## config.mk

```make
export PLATFORM = asap7
export DESIGN_NAME = sram_controller_flat
export DESIGN_NICKNAME = d
export VERILOG_FILES = /design/src/rtl/amd_mem_pkg.sv /design/src/rtl/sram_controller_if.sv /design/src/rtl/sram_controller.sv /design/src/flat_wrapper.sv
export SDC_FILE = /design/constraint.sdc
export NUM_CORES = 1
export LEC_CHECK = 0
export ABC_CLOCK_PERIOD_IN_PS = 235
export BUFFER_PORTS_ARGS = -buffer_cell BUFx2_ASAP7_75t_R
export CAP_MARGIN = 10
export CORE_ASPECT_RATIO = 1.1
export CORE_MARGIN = 1.5
export CORE_UTILIZATION = 49
export CORNER = BC
export CTS_CLUSTER_SIZE = 40
export DETAILED_ROUTE_END_ITERATION = 10
export GPL_TIMING_DRIVEN = 0
export MAX_ROUTING_LAYER = M5
export PLACE_DENSITY = 0.82
export SYNTH_ARGS = -nofsm -noshare
export SYNTH_HDL_FRONTEND = slang
export SYNTH_SLANG_ARGS = --single-unit
```

## constraint.sdc

```tcl
# times in ps, capacitances in fF
create_clock -name clk -period 235 [get_ports clk]
set_clock_uncertainty 15 [all_clocks]
set_input_delay 0 -clock clk [delete_from_list [all_inputs] [get_ports clk]]
set_output_delay 0 -clock clk [all_outputs]
set_load 3 [all_outputs]
```

## src/rtl/amd_mem_pkg.sv

```systemverilog
// Shared memory-subsystem constants for the SRAM-backed data memory.
// Contents:
//   - word/half-word widths for the pipeline bus and the SRAM data pins
//   - default base byte address of the data region
//   - state encodings for the SRAM controller FSM
package amd_mem_pkg;

  localparam int unsigned WORD_W        = 32;
  localparam int unsigned SRAM_DW       = 16;
  localparam int unsigned BASE_ADDR_DEF = 1024;

  localparam int unsigned STATE_W = 3;

  localparam logic [STATE_W-1:0] ST_IDLE  = 3'd0;
  localparam logic [STATE_W-1:0] ST_RD_LO = 3'd1;
  localparam logic [STATE_W-1:0] ST_RD_HI = 3'd2;
  localparam logic [STATE_W-1:0] ST_WR_LO = 3'd3;
  localparam logic [STATE_W-1:0] ST_WR_HI = 3'd4;
  localparam logic [STATE_W-1:0] ST_DONE  = 3'd5;

endpackage

```

## src/rtl/sram_controller_if.sv

```systemverilog
// Pipeline-side request bus between the MEM stage and the SRAM controller.
// Signals:
//   rd_en, wr_en  load / store request, held until ready=1
//   address       byte address (word-aligned)
//   write_data    store data
//   read_data     load result
//   ready         0 = freeze pipeline
// Modports: master = MEM stage, slave = controller.
interface sram_controller_if;
  import amd_mem_pkg::*;

  logic              rd_en;
  logic              wr_en;
  logic [WORD_W-1:0] address;
  logic [WORD_W-1:0] write_data;
  logic [WORD_W-1:0] read_data;
  logic              ready;

  modport master (
    output rd_en, wr_en, address, write_data,
    input  read_data, ready
  );

  modport slave (
    input  rd_en, wr_en, address, write_data,
    output read_data, ready
  );

endinterface

```

## src/rtl/sram_controller.sv

```systemverilog
// Splits each 32-bit load/store into two 16-bit accesses on an external SRAM.
// Ports:
//   clk, rst     rising-edge clock, synchronous active-high reset
//   mem_bus      pipeline request bus (slave side)
//   sram_addr    half-word address to the SRAM
//   sram_dq_out  write half-word
//   sram_dq_in   read half-word
//   sram_dq_oe   1 = controller drives DQ
//   sram_we_n    active-low write strobe
module sram_controller
  import amd_mem_pkg::*;
#(
  parameter int unsigned BASE_ADDR  = BASE_ADDR_DEF,
  parameter int unsigned ACCESS_CYC = 2,
  parameter int unsigned SRAM_AW    = 18
) (
  input  logic               clk,
  input  logic               rst,
  sram_controller_if.slave   mem_bus,
  output logic [SRAM_AW-1:0] sram_addr,
  output logic [SRAM_DW-1:0] sram_dq_out,
  input  logic [SRAM_DW-1:0] sram_dq_in,
  output logic               sram_dq_oe,
  output logic               sram_we_n
);

  localparam int unsigned CNT_W = ($clog2(ACCESS_CYC) < 2) ? 2 : $clog2(ACCESS_CYC);
  localparam int unsigned WA_W  = SRAM_AW - 1;
  localparam logic [CNT_W-1:0] CNT_LAST = CNT_W'(ACCESS_CYC - 1);

  logic [STATE_W-1:0] state, state_d;
  logic [CNT_W-1:0]   cnt, cnt_d;
  logic [WORD_W-1:0]  read_q;

  logic [WORD_W-1:0]  offset;
  logic [WA_W-1:0]    word_addr;
  logic               hi_d;
  logic               wr_d;
  logic               unused_offset_bits;

  // Address mapper: rebase, drop byte offset, wrap to the SRAM word space.
  assign offset             = mem_bus.address - WORD_W'(BASE_ADDR);
  assign word_addr          = offset[WA_W+1:2];
  assign unused_offset_bits = ^{offset[WORD_W-1:WA_W+2], offset[1:0]};

  // Next state and phase counter.
  always_comb begin
    state_d = state;
    cnt_d   = '0;
    case (state)
      ST_IDLE: begin
        if (mem_bus.wr_en)      state_d = ST_WR_LO;
        else if (mem_bus.rd_en) state_d = ST_RD_LO;
      end
      ST_RD_LO: begin
        if (cnt == CNT_LAST) state_d = ST_RD_HI;
        else                 cnt_d   = cnt + CNT_W'(1);
      end
      ST_RD_HI: begin
        if (cnt == CNT_LAST) state_d = ST_DONE;
        else                 cnt_d   = cnt + CNT_W'(1);
      end
      ST_WR_LO: begin
        if (cnt == CNT_LAST) state_d = ST_WR_HI;
        else                 cnt_d   = cnt + CNT_W'(1);
      end
      ST_WR_HI: begin
        if (cnt == CNT_LAST) state_d = ST_DONE;
        else                 cnt_d   = cnt + CNT_W'(1);
      end
      ST_DONE: state_d = ST_IDLE;
      default: state_d = ST_IDLE;
    endcase
  end

  // SRAM pins are registered from the next state so they line up with the phase.
  assign hi_d = (state_d == ST_RD_HI) || (state_d == ST_WR_HI);
  assign wr_d = (state_d == ST_WR_LO) || (state_d == ST_WR_HI);

  // State, counter and SRAM pin registers.
  always_ff @(posedge clk) begin
    if (rst) begin
      state       <= ST_IDLE;
      cnt         <= '0;
      sram_addr   <= '0;
      sram_dq_out <= '0;
      sram_dq_oe  <= 1'b0;
      sram_we_n   <= 1'b1;
    end else begin
      state       <= state_d;
      cnt         <= cnt_d;
      sram_addr   <= {word_addr, hi_d};
      sram_dq_out <= hi_d ? mem_bus.write_data[WORD_W-1:SRAM_DW]
                          : mem_bus.write_data[SRAM_DW-1:0];
      sram_dq_oe  <= wr_d;
      sram_we_n   <= ~wr_d;
    end
  end

  // Read latch: capture each half on the last cycle of its phase.
  always_ff @(posedge clk) begin
    if (rst) begin
      read_q <= '0;
    end else if (cnt == CNT_LAST) begin
      if (state == ST_RD_LO) read_q[SRAM_DW-1:0]        <= sram_dq_in;
      if (state == ST_RD_HI) read_q[WORD_W-1:SRAM_DW]   <= sram_dq_in;
    end
  end

  assign mem_bus.read_data = read_q;
  assign mem_bus.ready     = (state == ST_DONE) | (~mem_bus.rd_en & ~mem_bus.wr_en);

endmodule

```

## src/flat_wrapper.sv

```systemverilog
// flat-port wrapper written by rule: the top's interface ports become plain ports
module sram_controller_flat import amd_mem_pkg::*;
#(
  parameter int unsigned BASE_ADDR  = BASE_ADDR_DEF,
  parameter int unsigned ACCESS_CYC = 2,
  parameter int unsigned SRAM_AW    = 18
)
  (clk, rst, sram_addr, sram_dq_out, sram_dq_in, sram_dq_oe, sram_we_n, mem_bus_rd_en, mem_bus_wr_en, mem_bus_address, mem_bus_write_data, mem_bus_read_data, mem_bus_ready);
  sram_controller_if mem_bus_i ();
  input  logic clk;
  input  logic rst;
  output logic [SRAM_AW-1:0] sram_addr;
  output logic [SRAM_DW-1:0] sram_dq_out;
  input  logic [SRAM_DW-1:0] sram_dq_in;
  output logic sram_dq_oe;
  output logic sram_we_n;
  input wire logic [$bits(mem_bus_i.rd_en)-1:0] mem_bus_rd_en;
  input wire logic [$bits(mem_bus_i.wr_en)-1:0] mem_bus_wr_en;
  input wire logic [$bits(mem_bus_i.address)-1:0] mem_bus_address;
  input wire logic [$bits(mem_bus_i.write_data)-1:0] mem_bus_write_data;
  output wire logic [$bits(mem_bus_i.read_data)-1:0] mem_bus_read_data;
  output wire logic [$bits(mem_bus_i.ready)-1:0] mem_bus_ready;
  assign mem_bus_i.rd_en = mem_bus_rd_en;
  assign mem_bus_i.wr_en = mem_bus_wr_en;
  assign mem_bus_i.address = mem_bus_address;
  assign mem_bus_i.write_data = mem_bus_write_data;
  assign mem_bus_read_data = mem_bus_i.read_data;
  assign mem_bus_ready = mem_bus_i.ready;
  sram_controller #(.BASE_ADDR(BASE_ADDR), .ACCESS_CYC(ACCESS_CYC), .SRAM_AW(SRAM_AW)) u_core (.clk(clk), .rst(rst), .mem_bus(mem_bus_i), .sram_addr(sram_addr), .sram_dq_out(sram_dq_out), .sram_dq_in(sram_dq_in), .sram_dq_oe(sram_dq_oe), .sram_we_n(sram_we_n));
endmodule
```

Word-level counts from Yosys, hierarchy flattened

Index checks and enable logic that the tools add are counted.

$add $sub $neg: 2
Equality and inequality tests: 9
Reduce and logical (&&, ||, !) cells: 8
Bitwise logic cells: 6
Muxes and demuxes: 7

Operators by type and width:

| cell                                                | number |
|---|---|
| subtractor 19 x 11 -> 19 bit, second input constant | 1 |
| two-way mux 16 bit                                  | 1 |
| two-way mux 3 bit                                   | 5 |
| == test 3 x 2 -> 1 bit, second input constant       | 4 |
| one-hot mux 3 bit (4 select lines)                  | 1 |
| == test 3 bit, second input constant                | 3 |
| NOT 1 bit                                           | 4 |
| AND reduction 2 bit                                 | 2 |
| OR reduction 4 bit                                  | 1 |
| == test 3 x 1 -> 1 bit, second input constant       | 1 |
| zero test 3 bit                                     | 1 |
| OR reduction 3 bit                                  | 1 |
| adder 2 x 1 -> 2 bit, second input constant         | 1 |
| == test 2 x 1 -> 1 bit, second input constant       | 1 |
| logical OR 1 bit                                    | 2 |
| OR reduction 2 bit                                  | 1 |
| AND 1 bit                                           | 1 |
| OR 1 bit                                            | 1 |

Flip-flop bits (word level): 73

Depth between registers and ports, before layout

Gate-level depths: netlist of the first run.

Depth after elaboration: 6
Mapped depth: 7
Depth with buffers taken out: 5

Worst setup path after synthesis of the first run

No wires, ideal clock.

Path kind: flip-flop to flip-flop
Start point: reg u_core.cnt[0]
End point: reg u_core.read_q[10] (netlist: u_core.mem_bus.read_data[10])
Cell stages (with the launch flop): 7
Path buffers: 1
Setup time: 15.2 ps
Data arrival time: 165.9 ps
Period minus slack after synthesis: 196.1 ps
Path slack: 38.9 ps
Required time: 204.8 ps
Cell sequence: DFFHQNx1 -> INVx1 -> NAND2x1 -> OR4x1 -> BUFx3 -> NAND2x1 -> OA211x2

Longest elaborated chain between the ends: 2

RTL lines:

| element                              | line                   | source |
|---|---|---|
| from (decl)                          | sram_controller.sv:32  | `logic [CNT_W-1:0] cnt, cnt_d;` |
| from (signal assigned)               | sram_controller.sv:91  | `cnt <= cnt_d;` |
| == test 2 x 1 -> 1 bit               | sram_controller.sv:104 | `end else if (cnt == CNT_LAST) begin` |
| AND reduction 2 bit (no source line) | --                     |  |
| to (signal, indexed assignment)      | sram_controller.sv:105 | `if (state == ST_RD_LO) read_q[SRAM_DW-1:0] <= sram_dq_in;` |
| to (signal, indexed assignment)      | sram_controller.sv:106 | `if (state == ST_RD_HI) read_q[WORD_W-1:SRAM_DW] <= sram_dq_in;` |
| to (decl)                            | sram_controller.sv:33  | `logic [WORD_W-1:0] read_q;` |

No other way between the ends.
A chain may end at the register's enable or synchronous reset.

Worst setup path after layout of the first run

Start point: reg u_core.cnt[0]
End point: reg u_core.sram_dq_out[7]

Longest elaborated chain between the ends: 6

RTL lines:

| element                                                        | line                  | source |
|---|---|---|
| == test 2 x 1 -> 1 bit (*)                                     | --                    |  |
| two-way mux 3 bit, on equally long branches                    | --                    |  |
| one-hot mux 3 bit (4 select lines) (*)                         | sram_controller.sv:50 | `case (state)` |
| == test 3 x 2 -> 1 bit / == test 3 bit (equally long branches) | sram_controller.sv:77 | `assign hi_d = (state_d == ST_RD_HI) \|\| (state_d == ST_WR_HI);` |
| logical OR 1 bit (*)                                           | sram_controller.sv:77 |  |
| two-way mux 16 bit (*)                                         | sram_controller.sv:93 | `sram_dq_out <= hi_d ? mem_bus.write_data[WORD_W-1:SRAM_DW]` |
| to (signal assigned)                                           | sram_controller.sv:93 |  |
| to (decl)                                                      | sram_controller.sv:21 | `output logic [SRAM_DW-1:0] sram_dq_out,` |

Every way passes the cells marked *; elsewhere a longest branch is shown, timed or not.

==> key figures, run 1 <==
Synthesis
  • Average cell area after synthesis: between 0.1 and 0.15 um^2
  • Most common library cells after synthesis: INVx1, DFFHQNx1, NAND2x1
  • Synth top area cells: DFFHQNx1, INVx1, OA211x2
  • Most common cell in the netlist: INVx1
  • Area share of the largest cell type after synthesis: a little under half
  • Ys async rst share: 0%
  • Seq/Total Area, Yosys: ~47%
  • Post-Syn Instances: 361
  • Post-synth cell types: 24
  • Synthesized Nets: 445
  • Yosys reg bits: between 70 and 80
  • Main synth FF type: DFFHQNx1
  • Post-synth top area cell: DFFHQNx1
  • Warnings from Yosys: 1
  • Cell Area, Synth: around 45 um^2

Route
  • DR vias: about 5100
  • # DRC: 0
  • Drt first pass iters: 4
  • Post-route ant nets: 0
  • Vias per inst: about 6
  • Initial detailed-routing violation count: 50
  • Routed WL: roughly 1.7 mm
  • WL per Instance: a little over 2 um

Global route
  • First-pass GRT wire length: approximately 2.0 mm
  • GR Layer Usage M2: around a fifth
  • Grt ovf: 0
  • Largest net degree at the start of global routing: 13
  • Vias in the first global route: between 4000 and 5000
  • Global Route Usage Sum: 12.48%
  • M4 global-route usage: 4.208%
  • GR peak layer: M3
  • GRT M3 Usage: between 20% and 30%

Worst setup path
  • Setup crit end kind: flip-flop
  • Crit-path cells: INVx1 > NAND2x1 > AND4x1 > BUFx3 > BUFx2 > OAI21x1 > BUFx2 > AOI21x1
  • Arrival @ worst endpoint: approximately 250 ps
  • Slowest stage cell on the critical path: DFFHQNx1
  • Slowest stage delay, CP: between 40 and 50 ps
  • RR Endpoint: u_core.sram_dq_out[7]
  • Reg-to-Reg Start: u_core.cnt[0]
  • Cell repeated most along the worst path: BUFx2
  • Cells on worst reg2reg path: 8
  • Reg2reg setup slack: just over 7 ps
  • Crit Path Max Fanout: 10
  • Worst Path Class, Setup: flip-flop to flip-flop
  • Required @ worst endpoint: between 200 and 300 ps
  • Crit start category: flip-flop

Floorplanning
  • Die width: around 12 um
  • Core Box Area: slightly below 90 um^2
  • Starting Density: 50.87%
  • Die Area: roughly 160 um^2
  • Die H: around 13 um
  • Core Rows: 36
  • I/O pin count: approximately 150

Power
  • Worst vdd ir: slightly below 6 mV
  • Leakage Power: 48.89 nW
  • PD cells: about 18000 nW/um^2

Clock network
  • Skew-Pair Late Insertion Delay: 46 ps
  • Clk pin slew, worst setup/hold paths: 29 ps
  • CTS Sinks: 73
  • Post-CTS setup buffers: 0
  • CTS tree: built
  • H-tree lvl count: 3
  • Total CTS buffers: 9
  • Resized cells post-CTS: 0
  • Clock Tree Buf Depth: 2
  • Root Buffer: BUFx2

STA
  • Max-slew violation count: 0
  • Final Hold Viols: 30
  • Worst hold slack: -17.27 ps
  • Max Freq: 4.389 GHz
  • Actual slew at the worst max-slew pin: roughly 54 ps
  • Unrepaired setup endpoints after global routing: no
  • Fin crit period: ~230 ps
  • Final period util: 96.96%
  • Final setup violation count: 0
  • Slew headroom: approximately 83%
  • Final TNS setup: 0 ps

Worst hold path
  • Hold path cells: 5
  • Hold Path End: u_core.sram_addr[1]
  • Hold_sp: mem_bus_address[2]
  • Hold Path Class: input port to flip-flop

Status
  • Outcome: finished with violations
  • Failing checks: hold timing

Layout
  • Post-layout util: approximately 90%
  • # diodes: 0
  • Fraction of layout cells with a size suffix above 1: 64.64%
  • Final nets: around 850
  • Fillers: roughly 340
  • Syn-to-layout area delta: 71.92%

Flow run
  • Max capacitance violation total: 0

Placed design
  • RD Place Congestion: between 0.6 and 0.7
  • DP Wirelength: around 840 um
  • PortBufs: roughly 140
## sequential cells by signal, indices dropped and copies added, names as in the netlist
signal / cells
u_core.sram_addr: 18
u_core.state: 3
u_core.cnt: 2
u_core.sram_dq_oe: 1
u_core.sram_we_n: 1
u_core.sram_dq_out: 16
u_core.mem_bus.read_data: 32
## where the power goes
part / internal (mW) / switching (mW)
Clock: 0.118 / 0.176
Combinational: 0.271 / 0.251
Sequential: 0.545 / 0.0270
## per-layer routing
metal	wire, um	part of all wire [%]
M2	554	32
M3	871	51
M4	199	12
M5	83	4.9
M6	0	0
M7	0	0
## placed cells by master (no fill, tap or decap), drive strengths merged
| cell | Yosys | final |
|---|---|---|
| AND2 | 13 | 13 |
| AND3 | 5 | 5 |
| AND4 | 3 | 3 |
| AO21 | 1 | 1 |
| AO32 | 1 | 1 |
| AOI21 | 20 | 20 |
| BUF | 24 | 431 |
| DFFHQN | 73 | 73 |
| INV | 93 | 97 |
| NAND2 | 35 | 35 |
| NOR2 | 3 | 3 |
| OA21 | 9 | 9 |
| OA211 | 34 | 34 |
| OAI21 | 19 | 19 |
| OR3 | 20 | 20 |
| OR4 | 3 | 3 |
| XNOR2 | 5 | 5 |
## critical path, delay by kind of cell (launching register included)
family,cells,cell delay (ps)
buffers and inverters,4,82
and+or+nand+nor,2,47
DFF,1,46
AOI/OAI and AO/OA,2,21
## kinds of logic (layout without fill, tap and decap cells)
family,after synthesis,after routing,synth area share (%)
AO/OA/AOI/OAI,84,84,21.36
XOR/XNOR,5,5,1.809
buffers and inverters,117,528,13.34
flip-flops,73,73,47.17
AND/OR/NAND/NOR,82,82,16.32
## worst max-delay path by stage
stage,slack (ps),depth (start not counted),to,start
2_1_floorplan,39,6,u_core.mem_bus.read_data[10],u_core.cnt[0]
6_report,7,8,u_core.sram_dq_out[7],u_core.cnt[0]
3_5_place_dp,25,6,u_core.mem_bus.read_data[6],u_core.cnt[0]
3_3_place_gp,28,6,u_core.mem_bus.read_data[8],u_core.cnt[0]
4_1_cts,15,8,u_core.sram_dq_out[12],u_core.cnt[0]
5_1_grt,4,8,u_core.sram_dq_out[7],u_core.cnt[0]
## through the flow
stage	setup WS, ps	power, mW	cells	cell area [um^2]	hold slack (ps)
after global placement	28.32	0.9547	569	57.14	-1.691
after floorplan	38.90	0.8541	361	45.13	-18.60
after detailed placement	25.49	0.9601	569	57.14	-1.416
after CTS	14.61	1.292	702	67.23	-43.33
final	7.145	1.388	844	77.58	-17.27
after global routing	4.216	1.419	844	77.58	-19.29
## what timing repair did
action / CTS / global route
setup endpoints to repair: 0 / 0
hold buffers: 119 / 142
endpoints found under the hold margin: 71 / 67
## area by class of cell
class / count / area [um^2] / area share (%)
clock inverter: 4 / 0.3208 / 0.4135
sequential: 73 / 21.29 / 27.44
timing repair buffer: 397 / 28.94 / 37.31
multi-input combinational: 171 / 17.82 / 22.97
clock buffer: 10 / 1.094 / 1.410
inverter: 93 / 4.082 / 5.262
buffer: 24 / 1.939 / 2.500
tap: 72 / 2.100 / 2.706
Power figures use the tool's default switching activity.
==> inputs of run 2 (changes only) <==
--- a/config.mk
+++ b/config.mk
@@ -15,6 +15,7 @@
 export CTS_CLUSTER_SIZE = 40
 export DETAILED_ROUTE_END_ITERATION = 10
 export GPL_TIMING_DRIVEN = 0
+export HOLD_SLACK_MARGIN = 5.0
 export MAX_ROUTING_LAYER = M5
 export PLACE_DENSITY = 0.82
 export SYNTH_ARGS = -nofsm -noshare
==> run 2 against run 1 <==
The run still ends with hold timing unresolved. Critical path depth shrank 1. Fmax grew 0.38%. Die area is the same. Largest power group unchanged. Sequential power is essentially flat. Flip-flop and latch count is the same. Register-to-register slack is essentially flat. Sequential share of layout area is essentially flat. Final cell count grew 0.12%. Setup slack gained 0.86 ps. Global-route usage shrank 0.30 points. Combinational power is essentially flat.
==> key figures, run 2 (same netlist as run 1, synthesis figures left out) <==
STA
  • Slew headroom: a little over four fifths
  • Fin crit period: around 230 ps
  • Final period util: a little under 100%
  • Max-slew violation count: 0
  • Final Hold Viols: 37
  • Max Freq: about 4.4 GHz
  • Final setup violation count: 0
  • Unrepaired setup endpoints after global routing: no
  • Worst hold slack: -26.45 ps
  • Final TNS setup: 0 ps
  • Actual slew at the worst max-slew pin: between 50 and 60 ps

Clock network
  • Clock Tree Buf Depth: 2
  • Skew-Pair Late Insertion Delay: approximately 45 ps
  • CTS Sinks: 73
  • Clk pin slew, worst setup/hold paths: 28 ps
  • CTS tree: built
  • Root Buffer: BUFx2
  • H-tree lvl count: 3
  • Total CTS buffers: 9
  • Resized cells post-CTS: 0

Floorplanning
  • Die H: approximately 13 um
  • Core Rows: 36
  • I/O pin count: 153
  • Die width: approximately 12 um
  • Starting Density: roughly half
  • Core Box Area: 88.70 um^2
  • Die Area: between 150 and 200 um^2

Worst setup path
  • Slowest stage cell on the critical path: DFFHQNx1
  • CP Launch Point: u_core.cnt[0]
  • Required @ worst endpoint: between 200 and 300 ps
  • Reg-to-Reg Start: u_core.cnt[0]
  • Setup crit end kind: flip-flop
  • Slowest stage delay, CP: ~45 ps
  • Worst Path Class, Setup: flip-flop to flip-flop
  • Cell repeated most along the worst path: NAND2x1
  • Crit start category: flip-flop
  • Crit-path cells: INVx1 > NAND2x1 > OR4x1 > BUFx3 > NAND2x1 > OA211x2 > BUFx2
  • Crit Path Max Fanout: 10
  • Arrival @ worst endpoint: about 250 ps

Layout
  • Final nets: roughly 850
  • Reg area: around 21 um^2
  • Fraction of layout cells with a size suffix above 1: between 60% and 70%
  • Most frequent cells in the layout: BUFx2, INVx1, DFFHQNx1
  • # diodes: 0
  • Layout Cells excl Fill: about 850
  • Area occupied by multi-input gates: between 15 and 20 um^2
  • Fillers: 322
  • Commonest non-fill, non-tap cell in the layout: BUFx2
  • Syn-to-layout area delta: 72.08%
  • Largest register FFs: 32

Global route
  • First-pass GRT wire length: roughly 1.9 mm
  • Global Route Usage Sum: approximately an eighth
  • Largest net degree at the start of global routing: 13
  • Grt ovf: 0
  • Vias in the first global route: just over 4000

Route
  • Drt first pass iters: 4
  • Post-route ant nets: 0
  • WL per Instance: 2.013 um
  • # DRC: 0
  • DR vias: between 5000 and 6000
  • Initial detailed-routing violation count: 60
  • Routed WL: between 1.5 and 2 mm
  • Vias per inst: between 5 and 6

Placed design
  • PortBufs: between 100 and 150
  • DP Cell Count: roughly 570
  • RD Place Congestion: roughly 0.62
  • DP Wirelength: around 840 um

Worst hold path
  • Hold Path Class: input port to flip-flop
  • Hold_sp: mem_bus_wr_en

Status
  • Outcome: finished with violations
  • Failing checks: hold timing

Power
  • Worst vdd ir: 5.320 mV
  • PD cells: ~18000 nW/um^2
  • Leakage Power: 48.86 nW

Flow run
  • Max capacitance violation total: 0
==> run 2: cell count changes in the layout (fill, tap and decap cells not counted) <==
cell / delta
BUFx2: +1
==> run 2: where the power goes <==
group          switching [mW]  internal, mW
sequential             0.0271         0.545
combinational           0.250         0.272
clock                   0.176         0.119
total                   0.453         0.936
==> run 2: area by class of cell <==
type	count	area share, %
clock buffer	10	1.408
multi-input combinational	171	22.94
buffer	24	2.497
timing repair buffer	398	37.36
clock inverter	4	0.4131
sequential	73	27.41
tap	72	2.704
inverter	93	5.257
==> run 2: worst paths after layout <==
kind | endpoint | slack (ps) | cells after the start
setup reg to reg | u_core.mem_bus.read_data[9] | 8 | 7
hold / removal | u_core.state[1] | -26 | 3
hold reg to reg | u_core.cnt[0] | 27 | 1
setup / recovery | u_core.mem_bus.read_data[9] | 8 | 7
==> run 2: critical path: cells and delay by family, from the launching register on <==
family | cells | cell delay [ps]
and+or+nand+nor | 3 | 73
buffers and inverters | 3 | 62
DFF | 1 | 45
AOI/OAI and AO/OA | 1 | 21
==> run 2: routing by layer <==
| metal | global-route usage, % | wire (um) |
|---|---|---|
| M4 | 4.208 | 178 |
| M7 | - | 0 |
| M2 | 18.94 | 572 |
| M5 | 2.887 | 61 |
| M6 | - | 0 |
| M3 | 19.46 | 889 |
==> run 2: what timing repair did <==
action	in CTS	in global routing
hold buffers	118	144
hold endpoints to repair	72	67
setup buffers	0	0
==> run 2: per-stage QoR <==
stage	hold WS (ps)	instance area [um^2]	worst slack [ps]	power, mW	util [%]
final	-26.45	77.65	8.002	1.389	87.54
after global routing	-27.86	77.65	3.197	1.420	87.54
after CTS	-43.33	67.16	14.61	1.290	75.71
after detailed placement	-1.416	57.14	25.49	0.9601	64.41
after global placement	-1.691	57.14	28.32	0.9547	64.41
after floorplan	-18.60	45.13	38.90	0.8541	-
==> inputs of run 3 (changes only) <==
--- a/config.mk
+++ b/config.mk
@@ -5,6 +5,7 @@
 export SDC_FILE = /design/constraint.sdc
 export NUM_CORES = 1
 export LEC_CHECK = 0
+export ABC_AREA = 1
 export ABC_CLOCK_PERIOD_IN_PS = 235
 export BUFFER_PORTS_ARGS = -buffer_cell BUFx2_ASAP7_75t_R
 export CAP_MARGIN = 10
@@ -17,7 +18,7 @@
 export GPL_TIMING_DRIVEN = 0
 export HOLD_SLACK_MARGIN = 5.0
 export MAX_ROUTING_LAYER = M5
-export PLACE_DENSITY = 0.82
+export PLACE_DENSITY = 0.81
 export SYNTH_ARGS = -nofsm -noshare
 export SYNTH_HDL_FRONTEND = slang
 export SYNTH_SLANG_ARGS = --single-unit
==> run 3 against run 2 <==
The run still ends with hold timing unresolved. Area after synthesis up 4.0%. Power down 0.90%. Final cell count down 0.59%. Die area up 3.1%. Sequential power down 1%. Register-to-register slack about the same. Non-clock buffer count down 6. Wire length down 11%. First-iteration DRC count unchanged. Design area up 1.8%. Utilization down 2.3 points. Via count down 4.9%. Largest power group unchanged.
==> key figures, run 3 <==
Power
  • PD cells: around 17000 nW/um^2
  • Leakage Power: roughly 46 nW
  • Power, Total: 1.376 mW
  • Worst vdd ir: 5.787 mV

Synthesis
  • Seq/Total Area, Yosys: a little under half
  • Most common library cells after synthesis: INVx1, DFFHQNx1, AOI21x1
  • Yosys reg bits: 73
  • Post-synth cell types: 25
  • Average cell area after synthesis: between 0.1 and 0.15 um^2
  • Main synth FF type: DFFHQNx1
  • Synthesized Nets: ~440
  • Synth top area cells: DFFHQNx1, AOI21x1, OAI21x1
  • Ys async rst share: 0%
  • Most common cell in the netlist: INVx1
  • Post-Syn Instances: between 300 and 400
  • Warnings from Yosys: 1
  • Cell Area, Synth: 46.93 um^2
  • Post-synth top area cell: DFFHQNx1
  • Area share of the largest cell type after synthesis: a little under half

STA
  • Final period util: between 90 and 100%
  • Max Freq: 4.385 GHz
  • Max-slew violation count: 0
  • Final TNS setup: 0 ps
  • Post-layout worst setup margin: roughly 7 ps
  • Final setup violation count: 0
  • Actual slew at the worst max-slew pin: between 50 and 60 ps
  • Worst hold slack: -25.12 ps
  • Slew headroom: between 80% and 90%
  • Final Hold Viols: 24
  • Fin crit period: 228.1 ps

Layout
  • Post-layout util: a little under nine tenths
  • Fillers: between 300 and 400
  • Final nets: 847
  • Reg area: ~21 um^2
  • Layout Cells excl Fill: between 800 and 900
  • Commonest non-fill, non-tap cell in the layout: BUFx2
  • Largest register FFs: 32
  • Post-route cell area: just under 80 um^2
  • Syn-to-layout area delta: 68.50%
  • Area occupied by multi-input gates: ~20 um^2
  • # diodes: 0
  • Most frequent cells in the layout: BUFx2, INVx1, DFFHQNx1
  • Fraction of layout cells with a size suffix above 1: a little over three fifths

Global route
  • First-pass GRT wire length: around 1.8 mm
  • Vias in the first global route: a little over 4000
  • Global Route Usage Sum: between 10 and 15%
  • Grt ovf: 0
  • Largest net degree at the start of global routing: 11

Worst hold path
  • Hold Path Class: input port to flip-flop
  • Hold path cells: 5
  • Hold_sp: mem_bus_write_data[8]

Status
  • Outcome: finished with violations
  • Failing checks: hold timing

Route
  • Initial detailed-routing violation count: 60
  • WL per Instance: 1.805 um
  • # DRC: 0
  • Drt first pass iters: 2
  • DR vias: roughly 4800
  • Post-route ant nets: 0
  • Routed WL: ~1.5 mm
  • Vias per inst: ~5.7

Worst setup path
  • Crit-path cells: INVx2 > OAI21x1 > NOR2x1 > NOR3x1 > BUFx3 > BUFx2 > AOI21x1 > NOR2x2
  • CP Launch Point: u_core.cnt[1]
  • Setup crit end kind: flip-flop
  • Crit start category: flip-flop
  • Worst Path Class, Setup: flip-flop to flip-flop
  • Cells on worst reg2reg path: 8
  • Arrival @ worst endpoint: approximately 250 ps
  • Required @ worst endpoint: about 260 ps
  • Slowest stage cell on the critical path: DFFHQNx1
  • Crit Path Max Fanout: 10
  • Reg-to-Reg Start: u_core.cnt[1]
  • Slowest stage delay, CP: 57 ps

Floorplanning
  • Core Box Area: about 93 um^2
  • Core Rows: 37
  • Starting Density: approximately 51%
  • I/O pin count: roughly 150
  • Die H: approximately 13 um
  • Die Area: 163.6 um^2
  • Die width: around 12 um

Clock network
  • H-tree lvl count: 3
  • CTS tree: built
  • Root Buffer: BUFx2
  • CTS Sinks: between 70 and 80
  • Skew-Pair Late Insertion Delay: 46 ps
  • Clk pin slew, worst setup/hold paths: 25 ps
  • Clock Tree Buf Depth: 2
  • Total CTS buffers: 9

Placed design
  • PortBufs: 136
  • Post-DP Area: 59.01 um^2
  • Pre-CTS worst setup slack: 7.160 ps
  • DP Wirelength: between 800 and 900 um
  • DP Cell Count: roughly 570
  • RD Place Congestion: around 0.57

Flow run
  • Max capacitance violation total: 0
[run 3: cell count changes after synthesis, moves of 5 or more]
cell	before	now
NAND3x1	0	5
OA211x2	34	16
OR3x1	18	0
AOI21x1	20	35
OAI21x1	19	34
NOR2x2	0	10
INVx1	92	83
NAND2x1	35	21
NOR2x1	3	21
[run 3: final timing paths]
check,end,slack (ps)
worst min register to register,u_core.mem_bus.read_data[26],34
worst min-delay path,u_core.sram_dq_out[8],-25
worst max-delay path,u_core.sram_dq_out[13],7
worst max register to register,u_core.sram_dq_out[13],7
[run 3: final cells by class]
cell class                      instances  share of cell area, %
Clock buffer                           14                  1.493
Inverter                               85                  4.738
Buffer                                 21                  2.360
Timing Repair Buffer                  395                  36.43
Multi-Input combinational cell        178                  25.33
Tap cell                               74                  2.729
Sequential cell                        73                  26.92
[run 3: per-layer routing]
metal	wire, um	vias to the layer above	GRT usage [%]
M7	0	-	-
M6	0	0	-
M5	94	0	4.510
M4	121	91	3.633
M3	784	321	17.34
M2	516	2481	16.79
M1	-	1903	-
[run 3: repair_timing]
action,CTS,global route
gates resized for setup,0,0
setup buffers,0,1
hold buffers,117,141
setup endpoints to repair,0,9
hold endpoints to repair,71,71
[run 3: logic make-up (layout without fill, tap and decap cells)]
group / count (synthesis) / after routing / share of synthesized area [%]
flip-flops: 73 / 73 / 45.36
XOR/XNOR: 2 / 2 / 0.7145
AND/OR/NAND/NOR: 81 / 81 / 18.64
buffers and inverters: 106 / 515 / 11.96
AO/OA/AOI/OAI: 95 / 95 / 23.33
[run 3: worst max-delay path: cells and delay by family (launching register included)]
family	cells	cell delay (ps)
AND/OR/NAND/NOR	3	37
flip-flops	1	57
AO/OA/AOI/OAI	2	35
buffers and inverters	3	74
[run 3: power breakdown]
part	leakage (nW)	total (mW)	switching, mW	internal (mW)
clock	0.794	0.258	0.157	0.101
sequential	11.8	0.566	0.0250	0.541
combinational	33.4	0.552	0.296	0.256
